===== src/rtl/key_defs_pkg.sv =====
// Shared key codes, byte constants and decoder state type for the UART key decoder.
// Helper predicates classify bytes inside a CSI sequence.
package key_defs_pkg;

  typedef logic [8:0] key_code_t;

  localparam key_code_t KEY_UP     = 9'h100;
  localparam key_code_t KEY_DOWN   = 9'h101;
  localparam key_code_t KEY_RIGHT  = 9'h102;
  localparam key_code_t KEY_LEFT   = 9'h103;
  localparam key_code_t KEY_HOME   = 9'h104;
  localparam key_code_t KEY_END    = 9'h105;
  localparam key_code_t KEY_DELETE = 9'h106;
  localparam key_code_t KEY_ESC    = 9'h107;

  localparam logic [7:0] ASCII_ESC      = 8'h1B;
  localparam logic [7:0] ASCII_LBRACKET = 8'h5B;
  localparam logic [7:0] ASCII_TILDE    = 8'h7E;

  typedef enum logic [1:0] {IDLE, ESC, CSI, PARAM} dec_state_t;

  function automatic logic is_param_byte(input logic [7:0] b);
    return ((b >= 8'h30) && (b <= 8'h39)) || (b == 8'h3B);
  endfunction

  function automatic logic is_final_byte(input logic [7:0] b);
    return (b >= 8'h40) && (b <= 8'h7E);
  endfunction

  // Anything outside the printable range terminates a CSI sequence.
  function automatic logic is_csi_byte(input logic [7:0] b);
    return (b >= 8'h20) && (b <= 8'h7E);
  endfunction

endpackage


===== src/rtl/key_fifo.sv =====
// First-word fall-through key FIFO; head is shown combinationally, zero when empty.
// A push while full succeeds only when a pop happens on the same edge.
module key_fifo
  import key_defs_pkg::*;
#(
  parameter int DEPTH = 16
) (
  input  logic                     clk,
  input  logic                     reset,
  input  logic                     i_push,
  input  key_code_t                i_data,
  input  logic                     i_pop,
  output key_code_t                o_data,
  output logic                     o_full,
  output logic                     o_empty,
  output logic [$clog2(DEPTH):0]   o_count
);

  localparam int AW = $clog2(DEPTH);
  localparam int CW = AW + 1;

  key_code_t        r_mem [DEPTH];
  logic [AW-1:0]    r_wr_ptr;
  logic [AW-1:0]    r_rd_ptr;
  logic [CW-1:0]    r_count;
  logic             w_push_ok;
  logic             w_pop_ok;

  assign o_full    = (r_count == CW'(DEPTH));
  assign o_empty   = (r_count == '0);
  assign w_pop_ok  = i_pop & ~o_empty;
  assign w_push_ok = i_push & (~o_full | w_pop_ok);

  always_ff @(posedge clk) begin
    if (w_push_ok) begin
      r_mem[r_wr_ptr] <= i_data;
    end
  end

  // Power-of-two depth lets the pointers wrap on their own.
  always_ff @(posedge clk or posedge reset) begin
    if (reset) begin
      r_wr_ptr <= '0;
      r_rd_ptr <= '0;
      r_count  <= '0;
    end else begin
      if (w_push_ok) begin
        r_wr_ptr <= r_wr_ptr + AW'(1);
      end
      if (w_pop_ok) begin
        r_rd_ptr <= r_rd_ptr + AW'(1);
      end
      r_count <= r_count + CW'(w_push_ok) - CW'(w_pop_ok);
    end
  end

  assign o_data  = o_empty ? '0 : r_mem[r_rd_ptr];
  assign o_count = r_count;

endmodule


===== src/rtl/uart_key_decoder.sv =====
// Decodes VT100/ANSI escape sequences from UART byte strobes into 9-bit key codes and queues them.
// Optional KEY_DROP_CNT_EN adds o_drop_cnt, a saturating count of lost keys and dropped CSI sequences.
module uart_key_decoder
  import key_defs_pkg::*;
#(
  parameter int FIFO_DEPTH  = 16,
  parameter int ESC_TIMEOUT = 5000
) (
  input  logic                          clk,
  input  logic                          reset,
  input  logic                          i_rx_data_valid,
  input  logic [7:0]                    i_rx_data,
  output logic                          o_key_valid,
  output logic [8:0]                    o_key_code,
  input  logic                          i_key_ready,
  output logic [$clog2(FIFO_DEPTH):0]   o_fifo_count,
  output logic                          o_overflow,
  input  logic                          i_overflow_clr
`ifdef KEY_DROP_CNT_EN
  ,
  output logic [7:0]                    o_drop_cnt
`endif
);

  localparam int              TMO_W    = $clog2(ESC_TIMEOUT + 1);
  localparam logic [TMO_W-1:0] TMO_LAST = TMO_W'(ESC_TIMEOUT - 1);

  dec_state_t        r_state, w_state_next;
  logic [TMO_W-1:0]  r_tmo_cnt, w_tmo_next;
  logic              r_pend_valid, w_pend_valid_next;
  logic [7:0]        r_pend_data, w_pend_data_next;
  logic [7:0]        r_param_digit, w_param_digit_next;
  logic [1:0]        r_param_len, w_param_len_next;
  logic              r_push, w_push;
  key_code_t         r_push_code, w_push_code;
  logic              r_overflow;

  logic              w_byte_valid;
  logic [7:0]        w_byte;
  logic              w_strobe_lost;
  logic              w_tmo_fire;
  logic              w_csi_drop;
  logic              w_pop;
  logic              w_full;
  logic              w_empty;
  logic              w_fifo_drop;
  key_code_t         w_head;

  // A replayed byte takes the decode slot; a strobe colliding with it is lost.
  assign w_byte_valid  = r_pend_valid | i_rx_data_valid;
  assign w_byte        = r_pend_valid ? r_pend_data : i_rx_data;
  assign w_strobe_lost = r_pend_valid & i_rx_data_valid;
  assign w_tmo_fire    = (r_state != IDLE) && (r_tmo_cnt == TMO_LAST);

  always_ff @(posedge clk or posedge reset) begin
    if (reset) begin
      r_state       <= IDLE;
      r_tmo_cnt     <= '0;
      r_pend_valid  <= 1'b0;
      r_pend_data   <= '0;
      r_param_digit <= '0;
      r_param_len   <= '0;
      r_push        <= 1'b0;
      r_push_code   <= '0;
    end else begin
      r_state       <= w_state_next;
      r_tmo_cnt     <= w_tmo_next;
      r_pend_valid  <= w_pend_valid_next;
      r_pend_data   <= w_pend_data_next;
      r_param_digit <= w_param_digit_next;
      r_param_len   <= w_param_len_next;
      r_push        <= w_push;
      r_push_code   <= w_push_code;
    end
  end

  always_comb begin
    w_state_next       = r_state;
    w_tmo_next         = (r_state == IDLE) ? '0 : r_tmo_cnt + TMO_W'(1);
    w_pend_valid_next  = 1'b0;
    w_pend_data_next   = r_pend_data;
    w_param_digit_next = r_param_digit;
    w_param_len_next   = r_param_len;
    w_push             = 1'b0;
    w_push_code        = '0;
    w_csi_drop         = 1'b0;
    if (w_byte_valid) begin
      w_tmo_next = '0;
      case (r_state)
        IDLE: begin
          if (w_byte == ASCII_ESC) begin
            w_state_next = ESC;
          end else begin
            w_push      = 1'b1;
            w_push_code = {1'b0, w_byte};
          end
        end
        ESC: begin
          if (w_byte == ASCII_LBRACKET) begin
            w_state_next = CSI;
          end else begin
            w_push            = 1'b1;
            w_push_code       = KEY_ESC;
            w_pend_valid_next = 1'b1;
            w_pend_data_next  = w_byte;
            w_state_next      = IDLE;
          end
        end
        CSI: begin
          case (w_byte)
            8'h41: begin w_push = 1'b1; w_push_code = KEY_UP;    w_state_next = IDLE; end
            8'h42: begin w_push = 1'b1; w_push_code = KEY_DOWN;  w_state_next = IDLE; end
            8'h43: begin w_push = 1'b1; w_push_code = KEY_RIGHT; w_state_next = IDLE; end
            8'h44: begin w_push = 1'b1; w_push_code = KEY_LEFT;  w_state_next = IDLE; end
            8'h48: begin w_push = 1'b1; w_push_code = KEY_HOME;  w_state_next = IDLE; end
            8'h46: begin w_push = 1'b1; w_push_code = KEY_END;   w_state_next = IDLE; end
            default: begin
              if (is_param_byte(w_byte)) begin
                w_param_digit_next = w_byte;
                w_param_len_next   = 2'd1;
                w_state_next       = PARAM;
              end else if (is_final_byte(w_byte) || !is_csi_byte(w_byte)) begin
                w_csi_drop   = 1'b1;
                w_state_next = IDLE;
              end
            end
          endcase
        end
        PARAM: begin
          if (is_param_byte(w_byte)) begin
            if (r_param_len != 2'd2) begin
              w_param_len_next = r_param_len + 2'd1;
            end
          end else if (is_final_byte(w_byte) || !is_csi_byte(w_byte)) begin
            w_state_next = IDLE;
            w_csi_drop   = 1'b1;
            // Only a single-digit ESC[n~ maps to a key.
            if ((w_byte == ASCII_TILDE) && (r_param_len == 2'd1)) begin
              case (r_param_digit)
                8'h31: begin w_push = 1'b1; w_push_code = KEY_HOME;   w_csi_drop = 1'b0; end
                8'h33: begin w_push = 1'b1; w_push_code = KEY_DELETE; w_csi_drop = 1'b0; end
                8'h34: begin w_push = 1'b1; w_push_code = KEY_END;    w_csi_drop = 1'b0; end
                default: ;
              endcase
            end
          end
        end
        default: w_state_next = IDLE;
      endcase
    end else if (w_tmo_fire) begin
      w_tmo_next   = '0;
      w_state_next = IDLE;
      if (r_state == ESC) begin
        w_push      = 1'b1;
        w_push_code = KEY_ESC;
      end else begin
        w_csi_drop = 1'b1;
      end
    end
  end

  assign w_pop       = ~w_empty & i_key_ready;
  assign w_fifo_drop = r_push & w_full & ~w_pop;

  key_fifo #(
    .DEPTH (FIFO_DEPTH)
  ) u_key_fifo (
    .clk     (clk),
    .reset   (reset),
    .i_push  (r_push),
    .i_data  (r_push_code),
    .i_pop   (w_pop),
    .o_data  (w_head),
    .o_full  (w_full),
    .o_empty (w_empty),
    .o_count (o_fifo_count)
  );

  // A new loss in the same cycle as the clear keeps the flag set.
  always_ff @(posedge clk or posedge reset) begin
    if (reset) begin
      r_overflow <= 1'b0;
    end else if (w_fifo_drop || w_strobe_lost) begin
      r_overflow <= 1'b1;
    end else if (i_overflow_clr) begin
      r_overflow <= 1'b0;
    end
  end

  assign o_key_valid = ~w_empty;
  assign o_key_code  = w_head;
  assign o_overflow  = r_overflow;

`ifdef KEY_DROP_CNT_EN
  logic [7:0] r_drop_cnt;
  logic [1:0] w_drop_inc;
  logic [8:0] w_drop_sum;

  assign w_drop_inc = 2'(w_fifo_drop) + 2'(w_strobe_lost) + 2'(w_csi_drop);
  assign w_drop_sum = (i_overflow_clr ? 9'd0 : {1'b0, r_drop_cnt}) + {7'd0, w_drop_inc};

  always_ff @(posedge clk or posedge reset) begin
    if (reset) begin
      r_drop_cnt <= '0;
    end else begin
      r_drop_cnt <= w_drop_sum[8] ? 8'hFF : w_drop_sum[7:0];
    end
  end

  assign o_drop_cnt = r_drop_cnt;
`endif

endmodule


===== config.mk =====
export PLATFORM = asap7
export DESIGN_NAME = uart_key_decoder
export DESIGN_NICKNAME = d
export VERILOG_FILES = /design/src/rtl/key_defs_pkg.sv /design/src/rtl/key_fifo.sv /design/src/rtl/uart_key_decoder.sv
export SDC_FILE = /design/constraint.sdc
export NUM_CORES = 1
export LEC_CHECK = 0
export BUFFER_PORTS_ARGS = -buffer_cell BUFx2_ASAP7_75t_R
export CORE_ASPECT_RATIO = 2
export CORE_MARGIN = 1
export CORE_UTILIZATION = 55
export CORNER = TC
export DETAILED_ROUTE_END_ITERATION = 8
export PLACE_DENSITY_LB_ADDON = 0.2
export SLEW_MARGIN = 20
export SYNTH_ARGS = -nofsm -noshare
export SYNTH_HDL_FRONTEND = slang
export SYNTH_SLANG_ARGS = --single-unit

===== constraint.sdc =====
# times in ps, capacitances in fF
create_clock -name clk -period 365 [get_ports clk]
set_input_delay 18.25 -clock clk [delete_from_list [all_inputs] [get_ports clk]]
set_output_delay 18.25 -clock clk [all_outputs]
set_load 2 [all_outputs]

After elaboration in Yosys (flattened, before gate mapping)
Memory sizes are Yosys's and may differ from the RTL's.
Cells that the tools add are included.
Storage, ports and cells
  bits in registers: 58
  bits in writable memories: 144
  output and inout port bits: 16
  memories kept: 1
Cells by class
  $add $sub $neg: 6
  order comparisons: 5
  eq/ne operators: 26
  mux-type cells: 47
  bitwise logic cells: 13
  reduce and logical (&&, ||, !) cells: 21
Memory list
  u_key_fifo.r_mem: words 16, width 9, rd ports 1, clocked after memory_dff 0, wr ports 1, RTL line key_fifo.sv:22  | key_code_t r_mem [DEPTH];
Operator list (number)
  $mux 9: 8
  $eq 8x7->1 const B: 8
  $pmux 9 s6: 1
  $mux 13: 3
  $pmux 9 s4: 1
  $eq 8x6->1 const B: 4
  $pmux 9 s3: 1
  $mux 2: 12
  $ge 8x6->1 const B: 2
  $mux 1: 16
  $mux 8: 2
  $add 13x1->13 const B: 1
  $eq 13x13->1 const B: 1
  $ne 2x2->1 const B: 5
  $add 4x1->4 const B: 2
  $eq 8x5->1 const B: 1
  $ge 8x7->1 const B: 1
  $le 8x6->1 const B: 1
  $le 8x7->1 const B: 1
  $pmux 2 s4: 1
  $reduce_bool 2->1: 4
  $and 1x1->1: 6
  $reduce_and 3->1: 2
  $reduce_and 6->1: 1
  20 further kinds: 33

Depth between registers and ports, before layout
Gate-level depths: netlist of run 1.
  depth after elaboration: 10
  gate-level depth with buffers: 10
  mapped depth without buffers: 10

Modules after synthesis
From an unflattened synthesis of run 1, not the netlist that was laid out.
Second synthesis, totals
  cells, all modules: 1157
  area, all modules: 149.183 um^2
Modules (own cells, without submodules)
  key_fifo: times used 1, cells an instance 877, area each 110.939 um^2
  uart_key_decoder: times used 1, cells an instance 280, area each 38.243 um^2

Worst setup path after synthesis of run 1
No wires, ideal clock.
  path kind: register to register
  from: reg u_key_fifo.r_count[2], in the netlist u_key_fifo.o_count[2]
  to: reg u_key_fifo.r_count[4], in the netlist u_key_fifo.o_count[4]
  library setup time: 18.9 ps
  data arrival time: 334.9 ps
  data required time: 346.1 ps
  path slack: 11.2 ps
  cell stages (with the launch flop): 11
  buffers on the path: 0
  cells stage by stage: DFFASRHQNx1 AND4x1 NAND2x1 AND2x2 NAND2x1 INVx1 FAx1 INVx1 OR4x1 OA21x2 XNOR2x2
On the way
  longest elaborated chain between the ends: 8
  elaborated cells on any way between the ends: 10
  classes of those cells: 2 x add/sub; 1 x eq/ne; 6 x bitwise; 1 x reduce/logical
Ends and longest elaborated chain
  start: declaration: RTL line key_fifo.sv:25  | logic [CW-1:0] r_count;
  start signal: assignment: RTL line key_fifo.sv:53  | r_count <= r_count + CW'(w_push_ok) - CW'(w_pop_ok);
  $logic_not 5->1: RTL line key_fifo.sv:30  | assign o_empty = (r_count == '0);
  $not 1->1: RTL line key_fifo.sv:31, uart_key_decoder.sv:162
  $and 1x1->1: RTL line uart_key_decoder.sv:162  | assign w_pop = ~w_empty & i_key_ready;
  $and 1x1->1: RTL line key_fifo.sv:31  | assign w_pop_ok = i_pop & ~o_empty;
  $or 1x1->1: RTL line key_fifo.sv:32  | assign w_push_ok = i_push & (~o_full | w_pop_ok);
  $and 1x1->1: RTL line key_fifo.sv:32
  $add 5x1->5: RTL line key_fifo.sv:53
  $sub 5x1->5 *: RTL line key_fifo.sv:53
Mark *: on every way between the ends. The rest lies on a longest branch, timed or not.
A chain may end at the register's enable or synchronous reset.

Worst setup path in the final report of run 1
  from: reg u_key_fifo.r_rd_ptr[1]
  to: out o_key_code[5]
On the way
  longest elaborated chain between the ends: 2
Ends and longest elaborated chain
  start: declaration: RTL line key_fifo.sv:24  | logic [AW-1:0] r_rd_ptr;
  start signal: assignment: RTL line key_fifo.sv:51  | r_rd_ptr <= r_rd_ptr + AW'(1);
  $mem_v2 16x9
  $mux 9: RTL line key_fifo.sv:57  | assign o_data = o_empty ? '0 : r_mem[r_rd_ptr];
  end: declaration: RTL line uart_key_decoder.sv:14  | output logic [8:0] o_key_code,
No other way between the ends.

==> impl.org, run 1 <==
** Yosys
- Arithmetic-cell share of the synthesized area counting full adders, half adders and majority gates :: 0.135%
- The commonest cells after synthesis are AND3x1, DFFHQNx1, NAND2x1.
- The cell count after synthesis came out at between 1k and 1.5k.
- Share of flip-flops with an asynchronous set or reset after synthesis :: about 29%
- After synthesis, the largest family of logic cells by area is simple AND/OR/NAND/NOR gates.
- Yosys warning count :: 1
- For this run, the leading register cell type out of synthesis is DFFHQNx1.
- Top-count cell post-synth :: AND3x1
- Register area share after synthesis :: a little over two fifths
- The biggest area contributor in the post-synthesis netlist is DFFHQNx1.
- The number of different library cells used by synthesis comes to 39.
- Post-synthesis register bit count :: 202
- The synthesized netlist devotes around a quarter of its cell area to compound gates.
- Fraction of post-synthesis cell area in the top cell type by area :: between 20 and 30%
- Yosys attributes the largest share of cell area to DFFHQNx1, DFFASRHQNx1, AOI21x1.
- Xor/xnor share of the synthesized area :: 1.38%
- Mapped Area :: approximately 150 um2
- A synthesized cell averages roughly 0.13 um2.
- Share of synthesized cell area in and, or, nand and nor gates :: between 20% and 30%

** Clocking
- Buffers inserted during clock tree synthesis total 12.
- TritonCTS clock tree :: done
- Number of H-tree levels :: 1
- Clock latency on the worst-skew pair :: 82 ps
- For this design, the sink count on the clock tree is between 200 and 250.
- CTS placed an instance of BUFx8 at the clock tree root.
- Maximum buffer depth of the clock tree :: 3
- After clock tree synthesis, the clock-pin slew on the worst setup and hold paths is roughly 19 ps.

** Routing
- After detailed routing, the number of vias per cell comes to approximately 7.4.
- Post-route DRC :: 0
- The routed layout has around 10k vias.
- Residual antenna-violating net count after detailed routing :: 0
- Average wire length per cell after detail routing :: 2.31 um
- For this run, the detailed router's first-pass iteration total came to 4.
- Starting DRC count in detailed routing :: ~190
- The routed design has 3270 um of wire.

** Critical path
- In this run the worst path has a maximum fanout of 7.
- Maximum cell stage delay along the critical path :: between 60 and 70 ps
- The worst register-to-register path ends at r_pend_data[6].
- Category of the worst setup path capture point :: output pin
- CP Data Required Time :: between 300 and 400 ps
- Walking the worst path, the cells encountered are BUFx6f -> BUFx6f -> BUFx10 -> NAND2x1 -> OA211x2 -> OR3x1 -> AND3x1 -> OA21x2 -> BUFx2.
- The worst register-to-register path begins at r_pend_valid.
- For the worst flop-to-flop path, the logic depth is 10.
- Cell type with the highest occurrence count on the critical path :: BUFx6f
- On the critical path the largest part of the delay comes from buffers and inverters.
- CP arrival :: approximately 370 ps
- Kind of start point of the critical path :: flip-flop
- Among all stages on the critical path, the largest delay is contributed by DFFASRHQNx1.
- Worst R2R Setup Slack :: 11 ps
- Together, buffers and inverters on the worst path number 4.
- Crit Path Category :: reg2out

** Final layout
- Nets@finish :: around 1.3k
- Number of inserted diodes :: 0
- Once layout is done, the placed cells without fillers occupy 168 um2.
- Cells with a size suffix above 1 make up about a quarter of the layout.
- Excluding fillers, the count of instances in the completed layout stands at 1415.
- Cells fill between 60% and 70% of the core in the end.
- Area Growth Syn to Fin :: 11.6%

** Pwr
- Leakage dissipation :: about 130 nW
- Net switching component of the power :: roughly 0.0013 W
- Overall Power :: between 0.003 and 0.004 W
- The clock network burns 14.2% of the power.
- Sequential cells burn 38.6% of the power.
- Internal power summed over all cells :: 0.00225 W
- Dividing total power by cell area gives a power density of 21000 nW/um2.
- Worst IR Drop VDD :: around 0.0073 V
- Switching power share of the total :: between 30 and 40%
- Per report_power, the combinational group accounts for a little under half of the total.

** Die
- The die covers 349 um2.
- Total core area :: 271 um2
- I/O pin count :: 29
- Starting utilization of the core area :: around 56%
- After floorplanning, the core was divided into 86 placement rows.
- Die Ht :: between 20 and 30 um
- Die W :: between 10 and 15 um

** Run
- Max-cap violations in this run came to 0.

** Placement
- Placed Cells :: approximately 1.4k
- Number of I/O port buffers :: 28
- Final GP Congestion :: approximately 0.55
- Pre-CTS WS :: ~12 ps
- Detailed Place HPWL :: around 2200 um
- After detailed placement, the total cell area comes to 158 um2.

** Status
- Violated checks :: negative hold slack, negative setup slack
- Result of the run :: finished, violations left

** Global routing
- Gr usage total :: 11.0%
- The first global-routing pass estimated 4940 um of wire.
- Global routing finished with a remaining overflow of 0.
- Entering global routing, the biggest net connects 59 pins.
- Via count of the first global-routing pass :: 9622

** Timing
- Worst Hold Slack :: -4.01 ps
- Static timing analysis puts the maximum clock frequency at around 2600 MHz.
- Crit path time final :: a little under 400 ps
- Worst setup skew after layout :: just under 9 ps
- Setup violations remaining at the end of the flow were counted as 9.
- Minimum setup slack in the final design :: -19.1 ps
- Max-slew violation count :: 0
- Worst rel slew slack :: 36.6%
- The final number of hold-violating endpoints is 9.
- Slew of the pin with the lowest slew margin :: slightly above 200 ps
- Share of the clock period used by the worst path after layout :: 105%
- Unrepaired setup endpoints after global routing :: true

** Worst hold path
- Worst hold path type :: in2async
## how the worst max path moves through the flow
| stage | start | endpoint | slack [ps] | cells after the start |
|---|---|---|---|---|
| after floorplan | u_key_fifo.o_count[2] | u_key_fifo.o_count[4] | 11 | 10 |
| after global placement | r_pend_valid | r_pend_data[2] | 20 | 9 |
| after detailed placement | r_pend_valid | r_pend_data[2] | 12 | 9 |
| after CTS | u_key_fifo.r_rd_ptr[1] | o_key_code[4] | -9 | 8 |
| after global routing | u_key_fifo.r_rd_ptr[1] | o_key_code[6] | -27 | 9 |
| final | u_key_fifo.r_rd_ptr[1] | o_key_code[5] | -19 | 9 |
## logic make-up (layout without fill, tap and decap cells)
group	after synthesis	after routing
xor+xnor	13	13
fa+ha+maj	1	1
simple gates	410	410
other cells	1	58
compound gates	318	318
flops	202	202
buf+inv	201	241
## power by group through the flow
stage          combinational, W  sequential [W]  clock, W
2_1_floorplan           0.00130         0.00133         0
3_3_place_gp            0.00148         0.00138         0
3_5_place_dp            0.00149         0.00138         0
4_1_cts                 0.00157         0.00136  0.000505
5_1_grt                 0.00173         0.00138  0.000523
6_report                0.00167         0.00137  0.000503
## sequential cells by signal (all words and copies together), names as in the netlist
name,flops
u_key_fifo.r_wr_ptr,4
u_key_fifo.r_mem,144
u_key_fifo.r_rd_ptr,4
r_push,1
u_key_fifo.o_count,5
o_overflow,1
r_tmo_cnt,13
r_pend_valid,1
r_push_code,9
r_param_digit,8
r_state,2
r_param_len,2
r_pend_data,8
## cells in the final DEF (no fill, tap or decap), types with 15 or more instances in the layout
cell type	count
AND2x2	19
AND3x1	163
AO21x1	28
AOI21x1	123
BUFx16f	15
BUFx2	43
BUFx3	40
DFFASRHQNx1	58
DFFHQNx1	144
INVx1	114
NAND2x1	131
OA211x2	81
OA21x2	60
OR3x1	45
TIEHIx1	58
## worst reg2reg max path, stage delays in order, from the launching register on
cell,delay [ps]
DFFASRHQNx1,60
BUFx6f,33
INVx2,27
OR5x1,45
AO221x1,37
AND2x2,31
NAND2x2,26
INVx4,24
AND2x2,29
AO21x1,20
BUFx2,18
## final cells by class
type	instances	area [um2]
clock buffer	19	4.80
clock inverter	1	0.0875
fill	1507	102
inverter	117	5.19
multi-input combinational	742	75.5
sequential	202	64.0
tap	172	5.02
tie	58	2.54
timing repair buffer	104	11.3
## what timing repair did
item,CTS,global route
endpoints found under the setup margin,9,13
setup buffers,2,2
endpoints found under the hold margin,57,2
pin swaps,2,21
hold buffers,18,1
gates cloned,4,4
gates resized for setup,13,24
## metrics by stage
step,hold slack [ps],TNS (ps)
3_5_place_dp,49.0,0
4_1_cts,1.27,-71.4
5_1_grt,1.29,-220
2_1_floorplan,26.1,0
6_report,-4.01,-136
3_3_place_gp,48.6,0
## metal layers
metal	GRT usage, %	vias to the layer above	routed length, um
M4	1.08	58	171
M2	19.7	5924	993
M6	0	0	0
M3	28.7	454	2000
M1	-	4045	-
M5	2.89	0	106
M7	0	-	0
(Power assumes the default switching activity.)
==> inputs of run 2 (changes only) <==
--- a/config.mk
+++ b/config.mk
@@ -16,3 +16,4 @@
 export SYNTH_ARGS = -nofsm -noshare
 export SYNTH_HDL_FRONTEND = slang
 export SYNTH_SLANG_ARGS = --single-unit
+export TNS_END_PERCENT = 5
==> constraint.sdc (replaced) <==
# times in ps, capacitances in fF
create_clock -name clk -period 450 [get_ports clk]
set_input_delay 22.5 -clock clk [delete_from_list [all_inputs] [get_ports clk]]
set_output_delay 22.5 -clock clk [all_outputs]
set_load 2 [all_outputs]
==> run 2 against run 1 <==
Net effect: the flow finishes with violations (negative hold slack); worst setup slack improved by 55 ps; count of clock-buffer cells in the layout fell by 2; final area fell by 2.6%; sequential share of layout area rose by 1.0 points; via count fell by 2.0%; die area did not move; worst hold slack improved by 3.8 ps; clock skew fell by 0.71 ps; register-to-register slack improved by 60 ps; cell count fell by 0.99%; sequential power fell by 19%; critical endpoint is now o_key_code[1].
==> impl.org, run 2 (synthesis gave the netlist of run 1 again) <==
** Timing
- Worst rel slew slack :: 48.6% (+12 points)
- Slew of the pin with the lowest slew margin :: 165 ps (-38.4 ps)
- Share of the clock period used by the worst path after layout :: between 90% and 100%
- Final-layout setup total negative slack :: 0 ps (+136 ps)
- Timing would allow up to about 2400 MHz.
- The worst path needs around 410 ps of the cycle, external delays included.
- The final max-slew violation count is 0 (unchanged).
- Unrepaired setup endpoints after global routing :: false
- The number of setup violations in the final report is 0 (-9).
- Worst Hold Slack :: -0.245 ps (+3.76 ps)
- Worst setup skew after layout :: 8.06 ps (-0.706 ps)
- The final number of hold-violating endpoints came to 1 (-8).

** Routing
- Overall via count from detail_route :: 10.3k (-2.0%)
- Starting DRC count in detailed routing :: 173 (-8.5%)
- The residual antenna-violating net count after detailed routing came to 0 (unchanged).
- Via count normalized by instance count :: 7.33 (-1.0%)
- The wire length per cell is 2.27 um (-1.8%).
- Post-route DRC :: 0 (unchanged)
- The number of search-and-repair iterations in the first detailed-routing pass came to 4 (unchanged).
- The final wirelength was 3180 um (-2.8%).

** Final layout
- Area Growth Syn to Fin :: 8.68%
- The library cells used most frequently in the layout, excluding fill and tap cells, are AND3x1, DFFHQNx1, NAND2x1.
- The post-route cell area is 164 um2 (-2.6%).
- Leading cell type in the layout, fill and taps excluded :: AND3x1
- Number of flip-flops in the largest register :: 144 (unchanged)
- Number of inserted diodes :: 0 (unchanged)
- Count of fill cells added during filler insertion :: 1567 (+4.0%)
- In the final layout, the registers with the most flip-flops are u_key_fifo.r_mem (144), r_tmo_cnt (13), r_push_code (9).
- u_key_fifo.r_mem holds more flip-flops than any other register.
- The total number of nets in the final design is 1237 (-1.1%).
- The fraction of layout instances using a drive strength above 1 was 24.6% (-1.6 points).

** Placement
- The HPWL reported at the end of detailed placement was 2330 um (+5.5%).
- The placer congestion estimate came to 0.571 (+2.9%).
- Number of I/O port buffers :: 28 (unchanged)
- The instance area after placement was 158 um2 (-0.20%).

** Global routing
- The maximum number of pins on one net before global-route repair was 52 (-12%).
- M4 track demand over resource in global routing :: 1.11% (+0.034 points)
- GRT Residual Overflow :: 0 (unchanged)
- M2 Usage GRT :: 19.8% (+0.11 points)
- Busiest metal layer after global routing :: M3
- The via count of the first global-routing pass is 9411 (-2.2%).
- The global-route wire length before repair was 4890 um (-1.0%).
- The global-route track usage on M3 was 28.6% (-0.069 points).
- Gr usage total :: 10.9% (-0.085 points)

** Critical path
- The biggest cell delay along the critical path was 84 ps (+24 ps).
- The largest individual stage delay along the critical path comes from the cell DFFASRHQNx1.
- Worst path bufs/invs :: 2 (-2)
- Top delay family on crit path :: flip-flops
- The highest net fanout along the worst path came to 51 (+44).
- The worst path arrival time was 392 ps (+26 ps).
- The worst setup path is of the reg2out kind.
- Category of the worst setup path capture point :: output pin
- CP Data Required Time :: 428 ps (+81 ps)
- The worst setup path is launched from a flip-flop.
- The signal on the critical path passes through BUFx6f -> NAND2x1 -> OA211x2 -> OR3x1 -> AND3x1 -> OA21x2 -> BUFx2.

** Clocking
- The maximum level of the CTS H-tree is 1 (unchanged).
- Number of buffers inserted during clock tree synthesis :: 12 (unchanged)
- The number of sinks handled by clock tree synthesis came to 202 (unchanged).
- The number of resized instances in the post-cts repair step was 0 (-13).
- Clock transition at the register clock pins on the worst setup and hold paths after CTS :: 18 ps (about the same)
- TritonCTS built the clock tree.
- The cell sitting at the root of the clock tree is a BUFx8.
- The maximum count of clock buffers along a single path came to 3 (unchanged).
- The later-pin clock latency in the skew report was 81 ps (about the same).

** Pwr
- The power density over cell area was 16500 nW/um2 (-22%).
- Leakage dissipation :: 128 nW (-5.1%)
- Worst IR Drop VDD :: 0.00434 V (-40%)

** Die
- The die footprint is 349 um2 (unchanged).
- I/O pin count :: 29 (unchanged)
- Total core area :: 271 um2 (unchanged)
- Starting utilization of the core area :: 55.7% (unchanged)
- Die Ht :: 25.4 um (unchanged)
- The number of placement rows came to 86 (unchanged).
- The overall die width is 13.7 um (unchanged).

** Worst hold path
- The worst hold path belongs to the class in2reg.

** Status
- The final reports fail on negative hold slack.
- Result of the run :: finished, violations left

** Run
- The number of max-capacitance violations reported came to 0 (unchanged).
run 2: final timing paths:
path	from	to	slack, ps	cells after the start
max in group asynchronous	reset	u_key_fifo.r_wr_ptr[0]	314	6
min reg2reg	u_key_fifo.r_mem[15][5]	u_key_fifo.r_mem[15][5]	52	1
min in group asynchronous	reset	r_state[1]	12	5
max reg2reg	r_pend_valid	r_param_digit[1]	71	7
max	u_key_fifo.r_rd_ptr[1]	o_key_code[1]	36	7
min	i_rx_data[7]	r_pend_data[7]	-0.2	4
run 2: repair_timing:
| item | 4_1_cts | 5_1_grt |
|---|---|---|
| endpoints found under the hold margin | 38 | 0 |
| setup endpoints to repair | 0 | 0 |
| hold buffers | 18 | 0 |
| setup buffers | 0 | 0 |
run 2: worst register-to-register path, stage by stage, from the launching register on:
cell	delay [ps]
DFFASRHQNx1	88
BUFx3	47
AND2x2	26
AO32x1	35
NAND2x1	23
OR5x1	90
NAND2x1	28
OA21x2	25
run 2: report_power, final:
group / internal (W) / switching (W) / total (W)
sequential: 0.000899 / 0.000212 / 0.00111
combinational: 0.000591 / 0.000605 / 0.00120
clock: 0.000204 / 0.000190 / 0.000394
total: 0.00169 / 0.00101 / 0.00270
run 2: cell type report:
cell class | instances | area [um2] | area share (%)
Timing Repair Buffer | 90 | 7.49 | 4.57
Multi-Input combinational cell | 742 | 74.9 | 45.7
Tie cell | 58 | 2.54 | 1.55
Clock buffer | 17 | 4.30 | 2.62
Sequential cell | 202 | 64.0 | 39.0
Clock inverter | 3 | 0.525 | 0.320
Inverter | 117 | 5.16 | 3.15
Tap cell | 172 | 5.02 | 3.06
run 2: metal layers:
layer | vias up | routed length [um]
M5 | 2 | 67
M2 | 5807 | 983
M3 | 394 | 1960
M1 | 4017 | -
M6 | 2 | 0
M4 | 49 | 166
M7 | - | 1
run 2: stage by stage:
stage	power (W)	util [%]	cells	hold WS (ps)	setup slack, ps
2_1_floorplan	0.00214	-	1203	30.4	96.2
3_3_place_gp	0.00231	58.3	1363	51.1	76.5
3_5_place_dp	0.00232	58.3	1363	51.4	75.6
4_1_cts	0.00271	60.5	1401	0.864	42.0
5_1_grt	0.00278	60.5	1401	0.925	30.6
6_report	0.00270	60.5	1401	-0.245	35.6
==> inputs of run 3 (changes only) <==
--- a/config.mk
+++ b/config.mk
@@ -11,7 +11,7 @@
 export CORE_UTILIZATION = 55
 export CORNER = TC
 export DETAILED_ROUTE_END_ITERATION = 8
-export PLACE_DENSITY_LB_ADDON = 0.2
+export PLACE_DENSITY = 0.8
 export SLEW_MARGIN = 20
 export SYNTH_ARGS = -nofsm -noshare
 export SYNTH_HDL_FRONTEND = slang
==> run 3 against run 2 <==
Net effect: the flow now finishes without violations; combinational power about the same; final area down 0.21%; first-iteration DRC count up 25%; worst setup slack worse by 4.2 ps; via count down 0.55%; non-clock buffer count down 8; sequential share of layout area up 0.083 points; total power up 0.81%; utilization down 0.13 points; die area unchanged; critical path depth unchanged; largest cell class unchanged; cell count down 0.57%.
==> impl.org, run 3 (synthesis gave the netlist of run 1 again) <==
** Global routing
- Gr usage total :: 10.7% (-0.28 points)
- Via count of the first global-routing pass :: 9740 (+3.5%)
- GRT Residual Overflow :: 0 (unchanged)
- Global-route wire length before repair :: 4830 um (-1.3%)
- The maximum number of pins on one net before global-route repair is 42 (-19%).

** Routing
- The residual antenna-violating net count after detailed routing came to 0 (unchanged).
- Routed M3 length :: 1930 um (-1.5%)
- The number of search-and-repair iterations in the first detailed-routing pass is 4 (unchanged).
- The via density per instance is 7.33 (about the same).
- The number of vias after detailed routing is 10.2k (-0.55%).
- The wire length the detailed router placed on M2 was 940 um (-4.4%).
- Post-route DRC :: 0 (unchanged)
- Average wire length per cell after detail routing :: 2.21 um (-2.5%)
- The final wirelength is 3080 um (-3.1%).
- Starting DRC count in detailed routing :: 216 (+25%)
- M4 WL post-DR :: 150 um (-9.6%)

** Final layout
- Number of flip-flops in the largest register :: 144 (unchanged)
- The final-layout fill cell count was 1437 (-8.3%).
- The combined area of the multi-input logic cells is 74.9 um2 (unchanged).
- Biggest register :: u_key_fifo.r_mem
- Fraction of layout instances using a drive strength above 1 :: 24.1% (-0.49 points)
- Registers with the highest flip-flop counts :: u_key_fifo.r_mem (144), r_tmo_cnt (13), r_push_code (9)
- Reg area :: 64.0 um2 (unchanged)
- Area Growth Syn to Fin :: 8.45%
- The total number of nets in the final design was 1229 (-0.65%).
- The library cell used most frequently in the layout, excluding fill and tap cells, is AND3x1.
- Leaving out fill and tap cells, the most frequent cells in the layout are AND3x1, DFFHQNx1, NAND2x1.
- Number of inserted diodes :: 0 (unchanged)

** Critical path
- CP Data Required Time :: 428 ps (about the same)
- CP arrival :: 396 ps (+4 ps)
- Worst path bufs/invs :: 3 (+1)
- Maximum cell stage delay along the critical path :: 60 ps (-25 ps)
- The critical path in this run is classified as reg2out.
- Chain of cells forming the critical path :: INVx1 -> BUFx3 -> OA211x2 -> OR3x1 -> AND3x1 -> OA21x2 -> BUFx2
- The largest individual stage delay along the critical path comes from the cell DFFASRHQNx1.
- The highest net fanout along the worst path is 19 (-63%).
- The worst setup path is launched from a flip-flop.
- The worst setup path is captured at an output pin.
- Top delay family on crit path :: buffers and inverters

** Timing
- The final number of hold-violating endpoints came to 0 (-1).
- Final-layout setup total negative slack :: 0 ps (unchanged)
- Setup repair after global routing left no endpoint under its margin.
- Slew of the pin with the lowest slew margin :: 198 ps (+33.4 ps)
- Max-slew violation count :: 0 (unchanged)
- Worst Hold Slack :: 3.17 ps (+3.42 ps)
- The worst-case headroom to the max-slew limit was 38.1% (-10 points).
- Worst setup skew after layout :: 7.43 ps (-0.635 ps)
- Final setup violating endpoints :: 0 (unchanged)
- Crit path time final :: 419 ps (+4.21 ps)
- The period utilization was 93.0% (+0.93 points).
- The achievable frequency was 2390 MHz (-1.0%).

** Die
- Die W :: 13.7 um (unchanged)
- The number of placement rows came to 86 (unchanged).
- Total core area :: 271 um2 (unchanged)
- The initial standard-cell utilization of the core came to 55.7% (unchanged).
- The die extent in y is 25.4 um (unchanged).
- The die footprint is 349 um2 (unchanged).
- I/O pin count :: 29 (unchanged)

** Clocking
- The buffer count from post-CTS setup fixing was 0 (unchanged).
- TritonCTS built the clock tree.
- Hold-fix buffer count after cts :: 15 (-3)
- Clock tree root driver cell :: BUFx8
- The number of sinks handled by clock tree synthesis is 202 (unchanged).
- Clock latency on the worst-skew pair :: 81 ps (about the same)
- Maximum buffer depth of the clock tree :: 3 (unchanged)
- The number of resized instances in the post-cts repair step is 0 (unchanged).
- The number of CTS-inserted buffers came to 12 (unchanged).
- The maximum level of the CTS H-tree came to 1 (unchanged).
- The clock edge transition at the registers on the reported setup and hold paths was 16 ps (-2 ps).

** Pwr
- Power density relative to cell area :: 16600 nW/um2 (+1.0%)
- Overall Power :: 0.00272 W (+0.81%)
- Leakage dissipation :: 127 nW (-0.59%)
- The maximum vdd ir drop was 0.00458 V (+5.6%).

** Run
- Max cap viols :: 0 (unchanged)

** Placement
- Final GP Congestion :: 0.556 (-2.7%)
- Number of I/O port buffers :: 28 (unchanged)
- Detailed Place HPWL :: 2240 um (-4.0%)

** Worst hold path
- Worst hold path type :: in2reg

** Status
- The run finished with clean final reports.
run 3: cell count changes in the layout (fill, tap and decap cells not counted), sizes merged:
cell / change
BUF: -7
INV: -1
run 3: area by class of cell:
class | count | share of cell area, %
Inverter | 117 | 3.15
Clock buffer | 18 | 2.87
Multi-Input combinational cell | 742 | 45.8
Clock inverter | 2 | 0.276
Sequential cell | 202 | 39.1
Timing Repair Buffer | 82 | 4.17
Tap cell | 172 | 3.07
Tie cell | 58 | 1.55
run 3: tightest hold or removal path: stages:
cell,delay [ps]
BUFx2,15
INVx1,11
OA222x2,24
BUFx2,17
INVx1,6
run 3: path summary, 6_finish.rpt:
| kind | start | to | slack, ps | cells after the start |
|---|---|---|---|---|
| max | u_key_fifo.r_rd_ptr[0] | o_key_code[4] | 31 | 7 |
| min | i_rx_data_valid | o_overflow | 3 | 5 |
| max reg2reg | r_pend_valid | r_pend_data[7] | 67 | 10 |
| min reg2reg | u_key_fifo.r_mem[7][5] | u_key_fifo.r_mem[7][5] | 53 | 1 |
| max in group asynchronous | reset | r_pend_data[0] | 335 | 5 |
| min in group asynchronous | reset | r_tmo_cnt[4] | 8 | 4 |
run 3: metrics by stage:
stage               setup WS [ps]  utilization [%]  std cells  instance area [um2]
floorplan                    96.2                -       1203                  153
global placement             87.5             58.1       1357                  157
detailed placement           82.3             58.1       1357                  157
CTS                          34.5             60.4       1392                  164
global route                 19.8             60.4       1393                  164
finish                       31.4             60.4       1393                  164
run 3: layer usage:
layer  vias up  GRT usage [%]  share of wire, %
M7           -              0                 0
M6           0              0                 0
M5           0           2.19               1.9
M4          39           1.30               4.9
M3         415           28.4                63
M2        5760           18.5                31
M1        4001              -                 -
run 3: report_power, final:
part | total (W) | switching (W) | internal [W]
Clock | 0.000411 | 0.000188 | 0.000223
Sequential | 0.00111 | 0.000215 | 0.000900
Combinational | 0.00120 | 0.000607 | 0.000589
Total | 0.00272 | 0.00101 | 0.00171
